### src/rtl/decoder_scan_seq.sv
// Sequencer that sweeps the 2-to-4 decoder's Din through 00..11 with En high,
// holding each code for DWELL cycles; single-sweep or continuous operation.
module decoder_scan_seq #(
    parameter int unsigned DWELL = 100,
    parameter int unsigned CNT_W = 16
) (
    input  logic       clk,
    input  logic       rst,
    input  logic       start,
    input  logic       stop,
    input  logic       mode,
    output logic [1:0] Din,
    output logic       En,
    output logic       busy,
    output logic       done
);

    // A zero dwell degenerates to a one-cycle hold per code.
    localparam int unsigned DW = (DWELL == 0) ? 1 : DWELL;
    localparam logic [CNT_W-1:0] LAST = CNT_W'(DW - 1);

    generate
        if (64'(DW) > ((64'(1) << CNT_W) - 64'(1))) begin : g_dwell_chk
            $error("decoder_scan_seq: DWELL does not fit in CNT_W bits");
        end
    endgenerate

    typedef enum logic [1:0] {
        IDLE,
        SCAN,
        DONE
    } state_t;

    state_t           state, state_nxt;
    logic [CNT_W-1:0] cnt, cnt_nxt;
    logic [1:0]       din_nxt;
    logic             en_nxt;
    logic             done_nxt;

    always_ff @(posedge clk) begin
        if (rst) begin
            state <= IDLE;
            cnt   <= '0;
            Din   <= '0;
            En    <= 1'b0;
            busy  <= 1'b0;
            done  <= 1'b0;
        end else begin
            state <= state_nxt;
            cnt   <= cnt_nxt;
            Din   <= din_nxt;
            En    <= en_nxt;
            busy  <= en_nxt;
            done  <= done_nxt;
        end
    end

    // Defaults describe the idle output pattern; only SCAN holds or advances.
    always_comb begin
        state_nxt = state;
        cnt_nxt   = '0;
        din_nxt   = 2'b00;
        en_nxt    = 1'b0;
        done_nxt  = 1'b0;
        case (state)
            IDLE: begin
                if (start && !stop) begin
                    state_nxt = SCAN;
                    en_nxt    = 1'b1;
                end
            end
            SCAN: begin
                if (stop) begin
                    state_nxt = IDLE;
                end else if (cnt == LAST) begin
                    if (Din != 2'b11) begin
                        din_nxt = Din + 2'd1;
                        en_nxt  = 1'b1;
                    end else if (mode) begin
                        en_nxt = 1'b1;
                    end else begin
                        state_nxt = DONE;
                        done_nxt  = 1'b1;
                    end
                end else begin
                    cnt_nxt = cnt + CNT_W'(1);
                    din_nxt = Din;
                    en_nxt  = 1'b1;
                end
            end
            DONE: begin
                state_nxt = IDLE;
            end
            default: begin
                state_nxt = IDLE;
            end
        endcase
    end

endmodule

### config.mk
export PLATFORM = asap7
export DESIGN_NAME = decoder_scan_seq
export DESIGN_NICKNAME = d
export VERILOG_FILES = /design/src/rtl/decoder_scan_seq.sv
export SDC_FILE = /design/constraint.sdc
export NUM_CORES = 1
export LEC_CHECK = 0
export ABC_AREA = 1
export BUFFER_PORTS_ARGS = -buffer_cell BUFx2_ASAP7_75t_R
export CORE_ASPECT_RATIO = 0.7
export CORE_UTILIZATION = 40
export CORNER = TC
export DETAILED_ROUTE_END_ITERATION = 8
export SYNTH_ARGS = -nofsm -noshare
export SYNTH_HDL_FRONTEND = slang
export SYNTH_SLANG_ARGS = --single-unit
export TNS_END_PERCENT = 30
### constraint.sdc
# times in ps, capacitances in fF
create_clock -name clk -period 460 [get_ports clk]
set_input_delay 0 -clock clk [delete_from_list [all_inputs] [get_ports clk]]
set_output_delay 0 -clock clk [all_outputs]
set_load 5 [all_outputs]
### asap7_excerpts/config.mk
# From asap7/config.mk (excerpt)
# The design's config.mk overrides what is set with ?=.
export DONT_USE_CELLS          = *x1p*_ASAP7* *xp*_ASAP7*
export DONT_USE_CELLS          += SDF* ICG*
export IO_PLACER_H             ?= M4
export IO_PLACER_V             ?= M5
export MIN_ROUTING_LAYER       ?= M2
export MIN_CLK_ROUTING_LAYER   ?= M4
export MAX_ROUTING_LAYER       ?= M7
### asap7_excerpts/tech.lef
# From asap7/lef/asap7_tech_1x_201209.lef (excerpt)
LAYER M2
  TYPE ROUTING ;
  DIRECTION HORIZONTAL ;
  WIDTH 0.018 ;
  PITCH 0.045 0.036 ;
END M2
LAYER M3
  TYPE ROUTING ;
  DIRECTION VERTICAL ;
  PITCH 0.036 ;
  WIDTH 0.018 ;
END M3
LAYER M4
  TYPE ROUTING ;
  DIRECTION HORIZONTAL ;
  PITCH 0.048 ;
  WIDTH 0.024 ;
END M4
LAYER M5
  TYPE ROUTING ;
  DIRECTION VERTICAL ;
  PITCH 0.048 ;
  WIDTH 0.024 ;
END M5
LAYER M6
  TYPE ROUTING ;
  DIRECTION HORIZONTAL ;
  PITCH 0.064 ;
  WIDTH 0.032 ;
END M6
LAYER M7
  TYPE ROUTING ;
  DIRECTION VERTICAL ;
  PITCH 0.064 ;
  WIDTH 0.032 ;
  TYPE ROUTING ;
  DIRECTION VERTICAL ;
END M7
# From asap7/lef/asap7sc7p5t_28_R_1x_220121a.lef (excerpt)
SITE asap7sc7p5t
  CLASS CORE ;
  SIZE 0.054 BY 0.270 ;
END asap7sc7p5t
### asap7_excerpts/setRC.tcl
# From asap7/setRC.tcl (excerpt)
# kohm/um and fF/um, for estimates until the routed wires are extracted.
set_layer_rc -layer M2 -resistance 4.62311E-02 -capacitance 1.84542E-01
set_layer_rc -layer M3 -resistance 3.63251E-02 -capacitance 1.53955E-01
set_layer_rc -layer M4 -resistance 2.03083E-02 -capacitance 1.89434E-01
set_layer_rc -layer M5 -resistance 1.93005E-02 -capacitance 1.71593E-01
set_layer_rc -layer M6 -resistance 1.18619E-02 -capacitance 1.76146E-01
set_layer_rc -layer M7 -resistance 1.25311E-02 -capacitance 1.47030E-01
set_wire_rc -signal -resistance 3.23151E-02 -capacitance 1.73323E-01
set_wire_rc -clock -resistance 5.13971E-02 -capacitance 1.44549E-01
### asap7_excerpts/cells.lib
/* Excerpt of the cell library that the flow read, with its values unchanged. It holds, for a
   selection of cell families, the type with the most instances after synthesis. It also covers part
   of the worst setup path after synthesis. Some of that path's arcs have their delay table, in
   full. Further tables are examples, with their first few index points only. Units and nominal
   conditions, the same in each file, are given once. Everything else is left out. */
/* asap7/lib/NLDM/asap7sc7p5t_AO_RVT_TT_nldm_211120.lib.gz */
library (asap7sc7p5t_AO_RVT_TT_nldm_211120) {
  delay_model : table_lookup;
  capacitive_load_unit (1,ff);
  leakage_power_unit : "1pW";
  time_unit : "1ps";
  voltage_unit : "1V";
  input_threshold_pct_fall : 50;
  input_threshold_pct_rise : 50;
  nom_temperature : 25;
  nom_voltage : 0.7;
  output_threshold_pct_fall : 50;
  output_threshold_pct_rise : 50;
  slew_lower_threshold_pct_fall : 10;
  slew_lower_threshold_pct_rise : 10;
  slew_upper_threshold_pct_fall : 90;
  slew_upper_threshold_pct_rise : 90;
  operating_conditions (PVT_0P7V_25C) {
    process : 1;
    temperature : 25;
    voltage : 0.7;
  }
  lu_table_template (delay_template_7x7_x1) {
    variable_1 : input_net_transition;
    variable_2 : total_output_net_capacitance;
  }
  cell (AOI21x1_ASAP7_75t_R) {
    area : 0.11664;
    pin (Y) {
      direction : output;
      function : "(!A1 * !B) + (!A2 * !B)";
      max_capacitance : 23.04;
      timing () {
        related_pin : "A1";
        timing_sense : negative_unate;
        timing_type : combinational;
        cell_rise (delay_template_7x7_x1) {
          index_1 ("5, 10, 20, 40, 80, 160, 320");
          index_2 ("0.36, 0.72, 1.44, 2.88, 5.76, 11.52, 23.04");
          values ( \
            "8.22399, 9.76198, 12.7172, 18.4167, 29.631, 51.928, 96.4664", \
            "9.4793, 11.0027, 13.9756, 19.7324, 31.0021, 53.3398, 97.9314", \
            "11.3523, 13.1862, 16.4899, 22.2574, 33.635, 56.0495, 100.545", \
            "14.0244, 16.2676, 20.1967, 27.066, 38.7575, 61.2457, 105.968", \
            "17.652, 20.5983, 25.655, 34.1031, 48.176, 71.9546, 116.575", \
            "22.6712, 26.352, 33.1994, 44.1674, 61.6613, 90.2957, 138.16", \
            "30.0148, 35.0415, 43.6457, 58.3242, 81.2766, 117.094, 175.025" \
          );
        }
      }
    }
    pin (A1) {
      direction : input;
      capacitance : 1.11252;
    }
    pin (A2) {
      direction : input;
      capacitance : 0.963289;
    }
    pin (B) {
      direction : input;
      capacitance : 1.13437;
    }
  }
}
/* asap7/lib/NLDM/asap7sc7p5t_INVBUF_RVT_TT_nldm_220122.lib.gz */
library (asap7sc7p5t_INVBUF_RVT_TT_nldm_211120) {
  cell (INVx1_ASAP7_75t_R) {
    area : 0.04374;
    leakage_power () {
      value : 51.1588;
    }
    pin (Y) {
      direction : output;
      function : "!A";
      max_capacitance : 46.08;
    }
    pin (A) {
      direction : input;
      capacitance : 0.619928;
    }
  }
}
/* asap7/lib/NLDM/asap7sc7p5t_SEQ_RVT_TT_nldm_220123.lib */
library (asap7sc7p5t_SEQ_RVT_TT_nldm_220123) {
  power_lut_template (passive_power_template_7x1) {
    variable_1 : input_transition_time;
  }
  cell (DFFHQNx1_ASAP7_75t_R) {
    area : 0.2916;
    leakage_power () {
      value : 229.737;
    }
    pin (QN) {
      direction : output;
      function : "IQN";
      max_capacitance : 46.08;
    }
    pin (CLK) {
      direction : input;
      capacitance : 0.474736;
      internal_power () {
        when : "(!D * !QN)";
        fall_power (passive_power_template_7x1) {
          index_1 ("5, 10");
          values ( \
            "0.573837, 0.570405" \
          );
        }
      }
    }
    pin (D) {
      direction : input;
      capacitance : 0.558822;
    }
    ff (IQN,IQNN) {
      clocked_on : "CLK";
      next_state : "!D";
    }
  }
}
/* asap7/lib/NLDM/asap7sc7p5t_SIMPLE_RVT_TT_nldm_211120.lib.gz */
library (asap7sc7p5t_SIMPLE_RVT_TT_nldm_211120) {
  lu_table_template (delay_template_7x7_x1) {
    variable_1 : input_net_transition;
    variable_2 : total_output_net_capacitance;
  }
  power_lut_template (power_template_7x7_x1) {
    variable_1 : input_transition_time;
    variable_2 : total_output_net_capacitance;
  }
  cell (NAND2x1_ASAP7_75t_R) {
    area : 0.08748;
    leakage_power () {
      value : 91.2355;
    }
    pin (Y) {
      direction : output;
      function : "(!A) + (!B)";
      max_capacitance : 46.08;
      internal_power () {
        related_pin : "B";
        rise_power (power_template_7x7_x1) {
          index_1 ("5, 10");
          index_2 ("0.72, 1.44");
          values ( \
            "0.193895, 0.201608", \
            "0.186267, 0.19231" \
          );
        }
      }
    }
    pin (A) {
      direction : input;
      capacitance : 0.990183;
    }
    pin (B) {
      direction : input;
      capacitance : 0.990331;
    }
  }
  cell (NAND2x2_ASAP7_75t_R) {
    area : 0.1458;
    pin (Y) {
      direction : output;
      function : "(!A) + (!B)";
      max_capacitance : 92.16;
      timing () {
        related_pin : "B";
        timing_sense : negative_unate;
        timing_type : combinational;
        cell_rise (delay_template_7x7_x1) {
          index_1 ("5, 10, 20, 40, 80, 160, 320");
          index_2 ("1.44, 2.88, 5.76, 11.52, 23.04, 46.08, 92.16");
          values ( \
            "8.55846, 11.6375, 17.5814, 29.141, 52.0179, 97.6616, 188.907", \
            "10.295, 13.3457, 19.2224, 30.8196, 53.7091, 99.3381, 190.594", \
            "13.4508, 16.9193, 22.8014, 34.3481, 57.3793, 103.087, 194.19", \
            "17.9853, 22.6464, 30.0821, 42.0118, 64.8345, 110.384, 201.503", \
            "24.4276, 30.8978, 40.9095, 56.0028, 79.8764, 125.16, 216.191", \
            "33.6499, 42.5444, 56.2274, 77.4247, 108.551, 155.981, 247.081", \
            "47.8284, 59.1631, 78.1231, 107.036, 149.713, 212.42, 307.624" \
          );
        }
      }
    }
    pin (A) {
      direction : input;
      capacitance : 1.92205;
    }
    pin (B) {
      direction : input;
      capacitance : 2.03952;
    }
  }
  cell (NOR2x1_ASAP7_75t_R) {
    area : 0.08748;
    leakage_power () {
      value : 82.0628;
    }
    pin (Y) {
      direction : output;
      function : "(!A * !B)";
      max_capacitance : 46.08;
    }
    pin (A) {
      direction : input;
      capacitance : 1.00136;
    }
    pin (B) {
      direction : input;
      capacitance : 1.01718;
    }
  }
}
# ---- Word level (Yosys, flattened, before mapping)
# Cells that the tools add are included.
# W data, S select, Z words.
dict set report classes {
  add_sub_neg 2
  n_eq_ne 7
  n_mux 14
  bitwise 2
  n_reduce_logical 7
}
# cell n
set op_table {}
lappend op_table {{$add A16 B1 Y16 const B} 1}
lappend op_table {{$eq A16 B7 Y1 const B} 1}
lappend op_table {{$mux W2} 6}
lappend op_table {{$ne A3 B3 Y1 const B} 3}
lappend op_table {{$mux W1} 6}
lappend op_table {{$reduce_or A5 Y1} 1}
lappend op_table {{$ne A2 B2 Y1 const B} 2}
lappend op_table {{$pmux W2 S2} 1}
lappend op_table {{$reduce_and A4 Y1} 1}
lappend op_table {{$reduce_or A4 Y1} 1}
lappend op_table {{$reduce_or A3 Y1} 1}
lappend op_table {{$add A2 B1 Y2 const B} 1}
lappend op_table {{$eq A2 B1 Y1 const B} 1}
lappend op_table {{$logic_not A2 Y1} 1}
lappend op_table {{$not A1 Y1} 2}
lappend op_table {{$pmux W1 S2} 1}
lappend op_table {{$logic_and A1 B1 Y1} 1}
lappend op_table {{$logic_not A1 Y1} 1}
dict set report word_totals {
  reg_bits 22
  input_bits 5
  output_inout_bits 5
  elab_cells 37
}

# ---- Logic depth before layout (Yosys ltp)
dict set report depth {
  word_depth 5
  mapped_depth 7
  ltp_nobuf 6
}

# ---- Worst setup path before layout
# Ideal clock, no wire load.
dict set report synth_timing {
  path_type {flip-flop to flip-flop}
  startpoint {reg cnt[9]}
  endpoint {reg cnt[8]}
  setup_ps 20.1
  arrival_time_ps 203.2
  required_time_ps 439.9
  slack_ps 236.7
  path_stages_with_launch 7
  n_path_buf 1
  synth_period_minus_slack_ps 223.3
  cell_sequence {DFFHQNx1 AND2x2 NAND2x2 NOR2x2 AOI21x1 BUFx6f AND3x2}
}
dict set report synth_between {
  elab_chain_cells 2
}
# item line_no
set synth_lines {}
lappend synth_lines {{start, declared} 35} ;# logic [CNT_W-1:0] cnt, cnt_nxt;
lappend synth_lines {{start signal, assigned} 50} ;# cnt <= cnt_nxt;
lappend synth_lines {{$eq A16 B7 Y1} 75} ;# end else if (cnt == LAST) begin
lappend synth_lines {{$reduce_or A4 Y1 (no line)} n/a}
# Every way passes these cells.
# A chain may end at the register's enable or synchronous reset.

# ---- Worst setup path in the final report
dict set report layout_timing {
  startpoint {reg cnt[9]}
  endpoint {reg cnt[15]}
}
dict set report layout_between {
  elab_chain_cells 2
  word_cells_on_any_way 3
  classes_between {add/sub: 1; eq/ne: 1; reduce/logical: 1}
}
# item
set layout_lines {}
lappend layout_lines {{parallel branches: the longest is 2 deep, another holds $add A16 B1 Y16}}
# Several ways; the timed one is not identified.

# ---- Cells and area after synthesis, for the excerpt's cell types
# lib_cell n area_um2
set synth_cells_by_type {}
lappend synth_cells_by_type {NAND2x1 26 2.274}
lappend synth_cells_by_type {DFFHQNx1 22 6.415}
lappend synth_cells_by_type {INVx1 22 0.962}
lappend synth_cells_by_type {NOR2x1 15 1.312}
lappend synth_cells_by_type {AOI21x1 10 1.166}
lappend synth_cells_by_type {NAND2x2 5 0.729}
lappend synth_cells_by_type {{other types (19)} 46 5.701}
lappend synth_cells_by_type {total 146 18.560}

# ---- Worst setup path after synthesis, arc by arc
# Ideal clock, no wire load.
dict set report synth_path_start {
  path_type {flip-flop to flip-flop}
  launch_clock_arrival_ps 0.0
}
# lib_cell arc edges input_transition_ps load_fF arc_delay_ps
set synth_arcs {}
lappend synth_arcs {DFFHQNx1 {CLK -> QN} {rise -> fall} 0.0 4.74 65.2}
lappend synth_arcs {AND2x2 {B -> Y} {fall -> fall} 46.7 2.04 33.7}
lappend synth_arcs {NAND2x2 {B -> Y} {fall -> rise} 13.0 2.05 12.6}
lappend synth_arcs {NOR2x2 {B -> Y} {rise -> fall} 17.0 3.27 14.6}
lappend synth_arcs {AOI21x1 {A1 -> Y} {fall -> rise} 19.2 2.81 21.8}
lappend synth_arcs {BUFx6f {A -> Y} {rise -> rise} 33.0 8.12 27.2}
lappend synth_arcs {AND3x2 {B -> Y} {rise -> rise} 16.8 0.56 28.1}
dict set report synth_capture {
  arrival_time_ps 203.2
  required_time_ps 439.9
  slack_ps 236.7
}

==> results_dict.tcl <==
set metrics [dict create \
    synth_cells 146 \
    timing.rr.end "cnt[15]" \
    dp_hpwl_um 200 \
    crit_path_start "cnt[9]" \
    path_cells "AND2x2, NAND2x2, NOR2x2, AOI21x1, INVx1, AOI21x1" \
    drc 0 \
    fin_worst_skew_ps 4.32 \
    gp_congestion 0.500 \
    p_clk_share_pct 31.5 \
    synthesis.nets 151 \
    synth-warning-count 1 \
    worst-path-max-fanout 12 \
    fin_ws_ps 175 \
    slowest_stage "DFFHQNx1" \
    crit_arrival_ps 320 \
    hold_viol 0 \
    final_layout_size_suffix_gt1_share_pct 34.1 \
    power_mw 0.0903 \
    netlist_area_um2 18.6 \
    setup.worst_path.class "flip-flop to flip-flop" \
    pwr-share-seq_pct 62.7 \
    finalCritPeriodShare_pct 61.9 \
    swShare_pct 22.9 \
    die_area_um2 78.1 \
    fin_area_um2 21.2 \
    ant_nets 0 \
    cts.sinks 22 \
    overflow 0 \
    r2r-start "cnt[9]" \
    synth_cell_types 25 \
    cts.hold.buffers_added 10 \
    dp.cells 193 \
    clock_latency_ps 49 \
    initial_utilization_pct 42.4 \
    cp-end-kind "flip-flop" \
    status "complete, no violations" \
    cap_violations 0 \
    crit_cells 6 \
    cp_num_buf_inv 1 \
    final_cell_mix "NAND2x1 (26), DFFHQNx1 (22), INVx1 (22), BUFx2 (22), NOR2x1 (15)" \
    p_leak_nw 18.2 \
    utilization_pct 48.5 \
    grt_setup_unrepaired "false" \
    post-cts-setup-buffer-count 0 \
    setup-violations-final 0 \
    h-tree-depth 1 \
    r2r_cells 6 \
    vias_per_cell 5.35 \
    critPathCapture "cnt[15]" \
    instances_no_fill 207 \
    cts.path.max_buffers 2 \
    grt_pass1_vias 1092 \
    cpLargestDelayFamily "flip-flops" \
    ioPinCount 10 \
    final_net_count 173 \
    ctsResizeCount 0 \
    dpl_cell_area_um2 20.2 \
    grt_max_degree 13 \
    synth-seq-cells 22 \
    power.switching_mw 0.0207 \
    dp_slack_ps 178 \
    fp-row-count 20 \
    irDropWorstVdd_v 0.000951 \
    cts.clk_slew.worst_paths_ps 39 \
    cts_inserted_buffers 3 \
    slew-limit-headroom_pct 64.7 \
    routedWlPerCell_um 1.25 \
    hp-class "input port to flip-flop" \
    worst_pin_slew_ps 113 \
    wl_m3_um 116 \
    grt.total_usage_pct 4.69 \
    startpoint_type "flip-flop" \
    pwr-share-comb_pct 5.8 \
    synth.yosys.seq_area_share_pct 34.6 \
    root_buffer "BUFx2" \
    die_y_um 7.70 \
    num_vias 1107 \
    area_delta_synth_final_pct 14.4 \
    cts_tree "done" \
    fmax_mhz 3510 \
    grt_pass1_wl_um 460 \
    final_common_cell "NAND2x1" \
    powerDensity_nw_per_um2 4260 \
    cpPeakStageDelay_ps 80 \
    synth_area_per_cell_um2 0.127 \
    diodes 0 \
    hold_ws_ps 11.5 \
    rrSetupSlack_ps 175 \
    io_buffers 9 \
    die_w_um 10.1 \
    wirelength_um 259 \
    slew_viol_final 0 \
    wirelength_m2_um 121 \
    crit_required_ps 495 \
    first_pass_iters 2 \
    internal-power_mw 0.0697 \
    core_area_um2 43.7 \
    cp_common_cell "AOI21x1" \
    tns_ps 0 \
    drt_iter0_markers 9 \
    final_period_minus_worst_setup_slack_ps 285 \
    wl_m4_um 11 \
]
## metal layers
metal	share of wire, %	vias up	global-route usage, %
M1	-	489	-
M2	47	583	11.1
M3	45	23	8.40
M4	4.2	12	1.87
M5	3.9	0	1.63
M6	0	0	0
M7	0	-	0
## worst min-delay path: cells and delay by family
family / cells / cell delay [ps]
simple gates: 2 / 33
buf+inv: 3 / 46
## flip-flops by register name (all words and copies together), names as in the netlist
name	flops
busy	1
state	2
done	1
Din	2
cnt	16
## kinds of logic (layout without fill, tap and decap cells)
family                 count (synthesis)  in the layout  share of synthesized area, %
AND/OR/NAND/NOR                       79             79                          45.6
buffers and inverters                 25             46                          6.68
flip-flops                            22             22                          34.6
AO/OA/AOI/OAI                         16             16                          9.66
XOR/XNOR                               4              4                          3.46
## Yosys cell counts, drive strengths merged
cell,instances,area [um2]
OR2,1,0.0875
BUF,2,0.219
OA21,3,0.306
NAND3,3,0.481
INV,23,1.02
AND3,8,1.08
AOI21,10,1.17
NOR3,3,0.612
XOR2,3,0.481
NAND2,31,3.00
OR4,1,0.117
DFFHQN,22,6.42
AO21,1,0.0875
XNOR2,1,0.160
OR3,4,0.350
AND2,8,0.700
NOR2,20,2.04
OAI21,2,0.233
## worst min path at each step
stage	end	depth (start not counted)	slack, ps	from
detailed placement	state[0]	2	16	rst
global route	done	5	8	mode
floorplan	busy	1	-5	rst
global placement	state[0]	2	16	rst
finish	done	5	12	mode
CTS	done	5	9	mode
## cell type report
type                    instances  area, um2
flip-flops and latches         22       6.42
multi-input cells              99       10.9
well taps                      40       1.17
clock buffers                   4      0.335
repair buffers                 19       1.39
fillers                       224       22.5
inverters                      23       1.02
## power groups by stage
stage | sequential, mW | clock [mW] | combinational, mW
final | 0.0566 | 0.0285 | 0.00525
after CTS | 0.0566 | 0.0296 | 0.00519
after floorplan | 0.0593 | 0 | 0.00279
after global placement | 0.0593 | 0 | 0.00371
after detailed placement | 0.0593 | 0 | 0.00377
after global routing | 0.0566 | 0.0314 | 0.00550
No activity file was read; power rests on OpenSTA's default activity.
